### config.mk
export PLATFORM = ihp-sg13g2
export DESIGN_NAME = sine_lut_sequencer
export DESIGN_NICKNAME = d
export VERILOG_FILES = /design/src/rtl/sine_pkg.sv /design/src/rtl/sample_tick_div.sv /design/src/rtl/sine_lut_sequencer.sv
export SDC_FILE = /design/constraint.sdc
export NUM_CORES = 1
export LEC_CHECK = 0
export ABC_AREA = 0
export ABC_CLOCK_PERIOD_IN_PS = 2700
export BUFFER_PORTS_ARGS = -buffer_cell sg13g2_buf_2
export CORE_ASPECT_RATIO = 0.75
export CORE_MARGIN = 20
export CORE_UTILIZATION = 35
export DETAILED_ROUTE_END_ITERATION = 8
export SYNTH_ARGS = -nofsm -noshare
export SYNTH_HDL_FRONTEND = slang
export SYNTH_SLANG_ARGS = --single-unit
### constraint.sdc
create_clock -name CLK100MHZ -period 2.7 [get_ports CLK100MHZ]
set_input_delay 0.135 -clock CLK100MHZ [delete_from_list [all_inputs] [get_ports CLK100MHZ]]
set_output_delay 0.135 -clock CLK100MHZ [all_outputs]
set_load 0.05 [all_outputs]
### src/rtl/sine_pkg.sv
// Shared constants and helpers for the quarter-wave sine sequencer.
// Table geometry, BRAM timing, quadrant codes and FSM states live here.
package sine_pkg;

    localparam int ADDR_W      = 6;
    localparam int BRAM_ADDR_W = 8;
    localparam int DATA_W      = 11;
    localparam int BRAM_LAT    = 2;
    localparam int DIV_W       = 16;
    localparam int DIV_DEFAULT = 1493;

    typedef enum logic [1:0] {
        Q0 = 2'd0,
        Q1 = 2'd1,
        Q2 = 2'd2,
        Q3 = 2'd3
    } quad_t;

    typedef enum logic {
        IDLE = 1'b0,
        RUN  = 1'b1
    } state_t;

    // Odd quadrants walk the quarter table backwards (63 - offset).
    function automatic logic [ADDR_W-1:0] fold_addr(
        input logic [ADDR_W+1:0] ph
    );
        logic [ADDR_W-1:0] off;
        off = ph[ADDR_W-1:0];
        case (quad_t'(ph[ADDR_W+1:ADDR_W]))
            Q1, Q3:  fold_addr = ~off;
            default: fold_addr = off;
        endcase
    endfunction

    // The second half-wave is negative.
    function automatic logic is_neg(input logic [ADDR_W+1:0] ph);
        case (quad_t'(ph[ADDR_W+1:ADDR_W]))
            Q2, Q3:  is_neg = 1'b1;
            default: is_neg = 1'b0;
        endcase
    endfunction

endpackage

### src/rtl/sample_tick_div.sv
// Loadable sample-period divider with synchronous clear and hold.
// The entry cycle counts as count 0 of the first period.
module sample_tick_div
    import sine_pkg::*;
#(
    parameter int W          = DIV_W,
    parameter int RST_PERIOD = DIV_DEFAULT
) (
    input  logic         CLK100MHZ,
    input  logic         rst,
    input  logic         run,
    input  logic         start,
    input  logic         clr,
    input  logic [W-1:0] div,
    output logic         tick
);

    logic [W-1:0] cnt;
    logic [W-1:0] per;
    logic [W-1:0] div_eff;
    logic [W-1:0] per_eff;
    logic [W-1:0] cnt_eff;

    assign div_eff = (div == '0) ? W'(1) : div;
    assign per_eff = start ? div_eff : per;
    assign cnt_eff = start ? '0 : cnt;
    assign tick    = run && (cnt_eff == per_eff - W'(1));

    // Count while running; reload the period at each wrap; clear wins.
    always_ff @(posedge CLK100MHZ or posedge rst) begin
        if (rst) begin
            cnt <= '0;
            per <= W'(RST_PERIOD);
        end else begin
            if (run) begin
                if (tick) begin
                    cnt <= '0;
                    per <= div_eff;
                end else begin
                    cnt <= cnt_eff + W'(1);
                    per <= per_eff;
                end
            end
            if (clr) begin
                cnt <= '0;
            end
        end
    end

endmodule

### src/rtl/sine_lut_sequencer.sv
// Phase accumulator and read master for the quarter-wave sine BRAM.
// Folds phase into a table address and re-signs the returned magnitude.
module sine_lut_sequencer
    import sine_pkg::*;
(
    input  logic                   CLK100MHZ,
    input  logic                   rst,
    input  logic                   enable,
    input  logic                   phase_clr,
    input  logic [DIV_W-1:0]       div,
    input  logic [ADDR_W+1:0]      step,
    output logic                   bram_ena,
    output logic                   bram_wea,
    output logic [BRAM_ADDR_W-1:0] bram_addra,
    input  logic [DATA_W-1:0]      bram_douta,
    output logic signed [DATA_W:0] sample,
    output logic                   sample_valid,
    output logic [1:0]             quadrant
);

    state_t                 state;
    logic [ADDR_W+1:0]      phase;
    logic [ADDR_W+1:0]      rd_phase;
    logic                   tick;
    logic                   start;
    logic [BRAM_LAT:0]      pv;
    logic [BRAM_LAT:0]      ps;
    logic signed [DATA_W:0] mag;

    assign start    = enable && (state == IDLE);
    assign rd_phase = phase_clr ? '0 : phase;
    assign mag      = {1'b0, bram_douta};
    assign bram_wea = 1'b0;

    sample_tick_div #(
        .W          (DIV_W),
        .RST_PERIOD (DIV_DEFAULT)
    ) u_div (
        .CLK100MHZ (CLK100MHZ),
        .rst       (rst),
        .run       (enable),
        .start     (start),
        .clr       (phase_clr),
        .div       (div),
        .tick      (tick)
    );

    // Run/stop FSM; the BRAM is enabled only while running.
    always_ff @(posedge CLK100MHZ or posedge rst) begin
        if (rst) begin
            state    <= IDLE;
            bram_ena <= 1'b0;
        end else begin
            unique case (state)
                IDLE: if (enable) begin
                    state    <= RUN;
                    bram_ena <= 1'b1;
                end
                RUN: if (!enable) begin
                    state    <= IDLE;
                    bram_ena <= 1'b0;
                end
            endcase
        end
    end

    // Issue one read per tick and advance the phase accumulator.
    always_ff @(posedge CLK100MHZ or posedge rst) begin
        if (rst) begin
            phase      <= '0;
            bram_addra <= '0;
            quadrant   <= '0;
        end else if (tick) begin
            bram_addra <= BRAM_ADDR_W'(fold_addr(rd_phase));
            quadrant   <= rd_phase[ADDR_W+1:ADDR_W];
            phase      <= rd_phase + step;
        end else if (phase_clr) begin
            phase <= '0;
        end
    end

    // Carry valid and sign alongside the BRAM latency, then re-sign.
    always_ff @(posedge CLK100MHZ or posedge rst) begin
        if (rst) begin
            pv           <= '0;
            ps           <= '0;
            sample       <= '0;
            sample_valid <= 1'b0;
        end else begin
            pv           <= {pv[BRAM_LAT-1:0], tick};
            ps           <= {ps[BRAM_LAT-1:0], is_neg(rd_phase)};
            sample_valid <= pv[BRAM_LAT];
            if (pv[BRAM_LAT]) begin
                sample <= ps[BRAM_LAT] ? -mag : mag;
            end
        end
    end

endmodule

Word level (Yosys, flattened, before mapping)

Index checks and enable logic that the tools add are counted.

Register bits: 69
Latch bits: 0
Bits in writable memories: 0
Bits in read-only memories: 0
Output and inout port bits: 25
Logic and storage cells: 46
Memories: 0

$add $sub $neg: 4
$mul: 0
Divide/modulo/power cells: 0
Magnitude comparators: 0
Equality and inequality tests: 6
Shifts and indexed selects: 0
Mux-type cells: 16
Bitwise operators: 2
Reductions and logical operators: 7

Operators with widths:

| cell                                                | number |
|---|---|
| two-way mux 16 bit                                  | 7 |
| adder 16 x 1 -> 16 bit (second input constant)      | 1 |
| == test 16 bit                                      | 1 |
| zero test 16 bit                                    | 1 |
| two-way mux 8 bit                                   | 2 |
| subtractor 16 x 1 -> 16 bit (second input constant) | 1 |
| two-way mux 12 bit                                  | 1 |
| negator 11 -> 12 bit                                | 1 |
| adder 8 bit                                         | 1 |
| two-way mux 6 bit                                   | 1 |
| NOT 6 bit                                           | 1 |
| == test 2 bit (second input constant)               | 2 |
| two-way mux 1 bit                                   | 4 |
| inequality test 2 bit (second input constant)       | 2 |
| OR reduction 2 bit                                  | 2 |
| == test 2 x 1 -> 1 bit (second input constant)      | 1 |
| logical AND 1 bit                                   | 2 |
| case mux 1 bit (2 select lines)                     | 1 |
| AND reduction 2 bit                                 | 1 |
| nonzero test 2 bit                                  | 1 |
| NOT 1 bit                                           | 1 |

Logic depth before layout (Yosys ltp)

Gate-level depths: netlist of the first run.

Depth in word-level cells: 9
Mapped depth: 14

Hierarchy

A second synthesis of the first run with hierarchy kept.

Cell total of the unflattened synthesis: 537
Area total of the unflattened synthesis: 8053.8 um^2

By module, submodules not included:

| module             | instances | cells an instance | area an instance (um^2) |
|---|---|---|---|
| sample_tick_div    | 1         | 318               | 4459.6 |
| sine_lut_sequencer | 1         | 219               | 3594.2 |

Least setup slack after synthesis of the first run

No wires, ideal clock.

Kind: reg2reg
Start point: register u_div.per[3]
End point: register u_div.per[2]
Setup time: 122 ps
Arrival: 1768 ps
Slack: 809 ps
Stages on the path, launching flop included: 12
Period minus slack after synthesis: 1891 ps
Path through: dfrbpq_1 -> nand2b_1 -> or4_1 -> o21ai_1 -> nand3_1 -> nand2b_1 -> a221oi_1 -> nor4_2 -> o21ai_1 -> buf_8 -> buf_16 -> mux2_1

Word-level cells in the longest chain between the ends: 5

RTL lines:

| what                        | RTL line              | RTL |
|---|---|---|
| start: declaration          | sample_tick_div.sv:19 | `logic [W-1:0] per;` |
| start signal: assignment    | sample_tick_div.sv:33 | `per <= W'(RST_PERIOD);` |
| start signal: assignment    | sample_tick_div.sv:38 | `per <= div_eff;` |
| start signal: assignment    | sample_tick_div.sv:41 | `per <= per_eff;` |
| two-way mux 16 bit          | sample_tick_div.sv:25 | `assign per_eff = start ? div_eff : per;` |
| subtractor 16 x 1 -> 16 bit | sample_tick_div.sv:27 | `assign tick = run && (cnt_eff == per_eff - W'(1));` |
| == test 16 bit              | sample_tick_div.sv:27 |  |
| logical AND 1 bit           | sample_tick_div.sv:27 |  |
| two-way mux 16 bit          | sample_tick_div.sv:36 | `if (tick) begin` |

No other way between the ends.
A chain may end at the register's enable or synchronous reset.

Worst setup path in the final report of the first run

Start point: register u_div.per[3]
End point: register u_div.per[5]

The elaborated chain is that of the path after synthesis.

==> impl_metrics.tcl, run 1 <==
set metrics [dict create \
    status "finished, violations left" \
    violations "max-fanout violations" \
    stdcell_count 629 \
    tap_cells 0 \
    postRouteAntennaNets 0 \
    cts_tree "done" \
    tns_ns 0 \
    numPortBuffers 60 \
    final_cell_mix "dfrbpq_1, buf_2, buf_1" \
    grt_max_degree 17 \
    num_rows 34 \
    ys_ff_latch 69 \
    clkPwrFrac_pct 43.7 \
    hp-class "primary input to flip-flop" \
    dr_total_vias 4101 \
    syn-mean-instance-area_um2 15.5 \
    rsz0062_at_grt "false" \
    vdd_drop_max_mv 3.90 \
    synthTopCellsByArea "dfrbpq_1, mux2_1, xnor2_1" \
    drc 0 \
    drv_fanout 1 \
    syn_inst 536 \
    ctsHoldBuffers 0 \
    syn_area_um2 8300 \
    htree_levels 4 \
    drive_above_1_share_pct 13.5 \
    wl_metal3_um 7810 \
    wl_metal4_um 746 \
    setup_viol 0 \
    arrival_ns 2.69 \
    p_comb_share_pct 7.7 \
    first_pass_iters 5 \
    p_leak_nw 876 \
    cts_sinks 69 \
    yosys.area.top_type "dfrbpq_1" \
    synth_cell_types 34 \
    cp.required_ns 2.88 \
    avgRoutedWirePerCell_um 27.0 \
    placedCellCount 601 \
    multi_input_area_um2 4370 \
    hpwlAfterDp_um 13100 \
    antenna_found_initial 0 \
    path_clk_slew_ns 0.03 \
    root_buffer "buf_8" \
    die_h_um 173 \
    cp_max_fo 8 \
    switchingPower_w 0.000547 \
    slew_violations 0 \
    clockBufferDepth 2 \
    fin_skew_ns 0.00737 \
    area_growth_pct 15.7 \
    nets 659 \
    io_pins 64 \
    max_freq_mhz 398 \
    relSlewSlack_pct 84.2 \
    fin_crit_sh_pct 93.0 \
    hold_violations 0 \
    totalWireLength_um 17000 \
    synth_warnings 1 \
    startpoint_type "flip-flop" \
    final_common_cell "dfrbpq_1" \
    drt_first_iter_violations 190 \
    place_congestion 0.493 \
    synthDominantCellAreaShare_pct 40.7 \
    core_um2 22800 \
    grt_pass1_wl_um 27500 \
    dieArea_um2 37800 \
    numCtsBuffers 17 \
    yosysSeqAreaShare_pct 40.7 \
    regArea_um2 3380 \
    die_x_um 218 \
    swShare_pct 18.5 \
    pwr-share-seq_pct 48.6 \
    max-cap-violations 0 \
    post_cts_resized 0 \
    start_util_pct 36.4 \
    clkLatencyLatePin_ns 0.30 \
    crit_path_end_kind "flip-flop" \
    via_per_inst 6.52 \
    grt_util_all_layers_pct 6.18 \
    layout_min_cycle_time_ns 2.51 \
    postCtsSetupRepairBufs 0 \
    worstSetupPathType "flip-flop to flip-flop" \
    diodes 0 \
    p_int_w 0.00240 \
    worst_slew_pin_slew_ns 0.397 \
    fill_cells 1420 \
    grt_pass1_vias 4202 \
    power.density_nw_per_um2 307 \
    grt.overflow.total 0 \
    wirelength_metal2_um 8430 \
]
## worst paths after layout
check                                endpoint         start  cells past startpoint  slack [ns]
worst min register to register          ps[2]         ps[1]                      0        0.19
max in group asynchronous       u_div.per[14]           rst                      5        1.87
min in group asynchronous          sample[11]           rst                      2        0.12
worst min-delay path             u_div.per[9]        div[9]                      2        0.05
worst max-delay path             u_div.per[5]  u_div.per[3]                     10        0.19
worst max register to register   u_div.per[5]  u_div.per[3]                     10        0.19
## metal layers
layer	global-route usage (%)	share of wire [%]	up-vias
Metal5	0	0.18	-
Metal1	-	-	2094
Metal4	0.162	4.4	3
Metal2	15.0	50	1881
Metal3	10.1	46	123
## state kept, by name, indices dropped and copies added (netlist names)
| signal | cells |
|---|---|
| u_div.cnt | 16 |
| u_div.per | 16 |
| sample | 12 |
| phase | 8 |
| bram_addra | 6 |
| ps | 3 |
| pv | 3 |
| quadrant | 2 |
| bram_ena | 1 |
| sample_valid | 1 |
| state | 1 |
## Yosys cell counts
library cell / number
a21o_1: 13
a21oi_1: 32
a221oi_1: 3
a22oi_1: 6
and2_1: 6
and3_1: 9
and4_1: 6
buf_1: 36
buf_16: 1
buf_2: 4
buf_4: 2
buf_8: 2
dfrbpq_1: 69
inv_1: 23
mux2_1: 37
nand2_1: 42
nand2b_1: 12
nand2b_2: 1
nand3_1: 26
nand3b_1: 5
nand4_1: 13
nor2_1: 34
nor2b_1: 14
nor2b_2: 1
nor3_1: 17
nor4_1: 15
nor4_2: 4
o21ai_1: 40
or2_1: 7
or3_1: 4
or4_1: 6
tielo: 1
xnor2_1: 31
xor2_1: 14
## worst max-delay path, cell delays in order, from the launching register on
cell and delay, ns:
dfrbpq_1 0.21, nand2b_1 0.16, or4_1 0.23, o21ai_1 0.28, nand3_1 0.26, nand2b_1 0.14
a221oi_1 0.33, nor4_2 0.14, o21ai_1 0.18, buf_1 0.25, mux2_1 0.21
## through the flow
step           hold slack (ns)  instance area, um2  setup WS, ns  total power [W]  util (%)
2_1_floorplan            0.167                8320         0.809          0.00160         -
3_3_place_gp             0.186                8800         0.327          0.00166      38.5
3_5_place_dp             0.184                8800         0.188          0.00167      38.5
4_1_cts                 0.0307                9610         0.239          0.00297      42.1
5_1_grt                 0.0287                9610       0.00354          0.00304      42.1
6_report                0.0464                9610         0.188          0.00295      42.1
## power groups by stage
| stage | Combinational [W] | Clock [W] | Sequential [W] |
|---|---|---|---|
| after floorplan | 0.000166 | 0 | 0.00143 |
| after global placement | 0.000220 | 0 | 0.00144 |
| after detailed placement | 0.000225 | 0 | 0.00144 |
| after CTS | 0.000227 | 0.00131 | 0.00143 |
| after global routing | 0.000251 | 0.00136 | 0.00144 |
| final | 0.000228 | 0.00129 | 0.00143 |
## final cells by class
cell class / instances / area share, %
Clock inverter: 11 / 0.623
Multi-Input combinational cell: 398 / 45.5
Inverter: 23 / 1.30
Timing Repair Buffer: 108 / 9.39
Tie cell: 3 / 0.227
Sequential cell: 69 / 35.2
Clock buffer: 17 / 7.80
## logic make-up after synthesis
family	count (synthesis)	share of synthesized area [%]
flops	69	40.7
other cells	1	0.0874
mux	37	8.09
simple gates	222	25.5
buf+inv	68	6.56
xor+xnor	45	7.87
compound gates	94	11.2
Note: power is estimated with default switching activity, not from simulation.
==> run 2, diff against run 1 <==
--- a/config.mk
+++ b/config.mk
@@ -11,6 +11,7 @@
 export CORE_ASPECT_RATIO = 0.75
 export CORE_MARGIN = 20
 export CORE_UTILIZATION = 35
+export CTS_BUF_LIST = sg13g2_buf_8
 export DETAILED_ROUTE_END_ITERATION = 8
 export SYNTH_ARGS = -nofsm -noshare
 export SYNTH_HDL_FRONTEND = slang
==> run 2 against run 1 <==
The flow still finishes with violations (max-fanout violations). Clock-buffer cell count unchanged. Hold slack improved by 0.066 ns. Non-clock buffer count unchanged. First-iteration DRC count increased by 6.8%. Worst setup slack improved by 0.037 ns. Via count fell by 0.98%. Critical path depth unchanged. Register-to-register slack improved by 0.04 ns. Total power is 17% lower. Critical path type unchanged. Highest routed layer is now Metal4.
==> impl_metrics.tcl, run 2 (synthesis results as in run 1) <==
set metrics [dict create \
    setup_viol 0 \
    final_common_cell "dfrbpq_1" \
    hold_violations 0 \
    cp.required_ns 2.81 \
    arrival_ns 2.59 \
    hp-class "primary input to flip-flop" \
    grt_util_all_layers_pct 6.08 \
    reg2reg_depth 10 \
    nets 659 \
    dieArea_um2 37800 \
    layout_min_cycle_time_ns 2.47 \
    final_cell_mix "dfrbpq_1, buf_2, buf_1" \
    timing.rr.start "u_div.per[3]" \
    postCtsSetupRepairBufs 0 \
    area_growth_pct 11.5 \
    worst_slew_pin_slew_ns 0.411 \
    grt_pass1_wl_um 27200 \
    diodes 0 \
    violations "max-fanout violations" \
    fill_cells 1452 \
    io_pins 64 \
    core_um2 22800 \
    clockBufferDepth 2 \
    die_x_um 218 \
    cts_tree "done" \
    drt_first_iter_violations 203 \
    drv_fanout 1 \
    cts_sinks 69 \
    avgRoutedWirePerCell_um 26.7 \
    largestRegisters "u_div.cnt (16), u_div.per (16), sample (12)" \
    slew_violations 0 \
    htree_levels 4 \
    max_freq_mhz 404 \
    post_cts_resized 0 \
    antenna_found_initial 0 \
    tns_ns 0 \
    p_int_w 0.00197 \
    p_comb_share_pct 9.3 \
    start_util_pct 36.4 \
    hold_start "div[9]" \
    first_pass_iters 4 \
    num_rows 34 \
    postRouteAntennaNets 0 \
    ctsHoldBuffers 0 \
    fin_crit_sh_pct 91.6 \
    numPortBuffers 60 \
    numCtsBuffers 17 \
    fin_skew_ns 0.00519 \
    status "finished, violations left" \
    startpoint_type "flip-flop" \
    pwr-share-seq_pct 58.5 \
    path_clk_slew_ns 0.03 \
    rsz0062_at_grt "false" \
    clkLatencyLatePin_ns 0.23 \
    p_leak_nw 886 \
    switchingPower_w 0.000473 \
    root_buffer "buf_8" \
    grt.overflow.total 0 \
    worstSetupPathType "flip-flop to flip-flop" \
    grt_max_degree 17 \
    tap_cells 0 \
    whs_path_depth 2 \
    totalWireLength_um 16800 \
    swShare_pct 19.3 \
    max-cap-violations 0 \
    via_per_inst 6.46 \
    dr_total_vias 4061 \
    clkPwrFrac_pct 32.2 \
    cp_max_fo 8 \
    drive_above_1_share_pct 13.5 \
    crit_path_start "u_div.per[3]" \
    die_h_um 173 \
    hpwlAfterDp_um 13100 \
    power.density_nw_per_um2 264 \
    crit_path_end_kind "flip-flop" \
    whs_ns 0.112 \
    relSlewSlack_pct 83.6 \
    place_congestion 0.493 \
    drc 0 \
    grt_pass1_vias 4210 \
    vdd_drop_max_mv 2.99 \
]
-- run 2: cell types whose count changed in the layout (fill, tap and decap cells not counted) --
cell	change
buf_16	-16
buf_8	+16
-- run 2: metrics by stage --
| step | util (%) | instance area (um2) | total power [W] | worst slack, ns | instances |
|---|---|---|---|---|---|
| 4_1_cts | 40.6 | 9260 | 0.00246 | 0.284 | 629 |
| 6_report | 40.6 | 9260 | 0.00245 | 0.226 | 629 |
| 3_5_place_dp | 38.5 | 8800 | 0.00167 | 0.188 | 601 |
| 5_1_grt | 40.6 | 9260 | 0.00253 | 0.0175 | 629 |
| 2_1_floorplan | - | 8320 | 0.00160 | 0.809 | 538 |
| 3_3_place_gp | 38.5 | 8800 | 0.00166 | 0.327 | 601 |
-- run 2: path summary, 6_finish.rpt --
kind	to	slack, ns
min	u_div.per[9]	0.11
max reg2reg	u_div.per[6]	0.23
min in group asynchronous	sample[11]	0.19
max in group asynchronous	u_div.per[14]	1.81
min reg2reg	ps[2]	0.19
max	u_div.per[6]	0.23
-- run 2: cell type report --
class	instances	area (um2)	share of cell area, %
Multi-Input combinational cell	398	4370	47.2
Sequential cell	69	3380	36.5
Timing Repair Buffer	108	902	9.74
Clock buffer	17	401	4.33
Inverter	23	125	1.35
Clock inverter	11	59.9	0.647
Tie cell	3	21.8	0.235
-- run 2: power by group through the flow --
stage,sequential (W),clock [W],combinational (W)
2_1_floorplan,0.00143,0,0.000166
3_3_place_gp,0.00144,0,0.000220
3_5_place_dp,0.00144,0,0.000225
4_1_cts,0.00143,0.000805,0.000227
5_1_grt,0.00144,0.000846,0.000251
6_report,0.00143,0.000788,0.000228
-- run 2: worst max-delay path: stages, from the launching register on --
cell and delay [ns]:
dfrbpq_1 0.21, nand2b_1 0.17, or4_1 0.23, o21ai_1 0.25
nand3_1 0.27, nand2b_1 0.14, a221oi_1 0.32, nor4_2 0.14
o21ai_1 0.18, buf_1 0.25, mux2_1 0.21
-- run 2: layer usage --
metal | global-route usage, % | routed length [um]
Metal4 | 0.104 | 626
Metal2 | 14.6 | 8360
Metal5 | 0 | 0
Metal3 | 10.1 | 7810
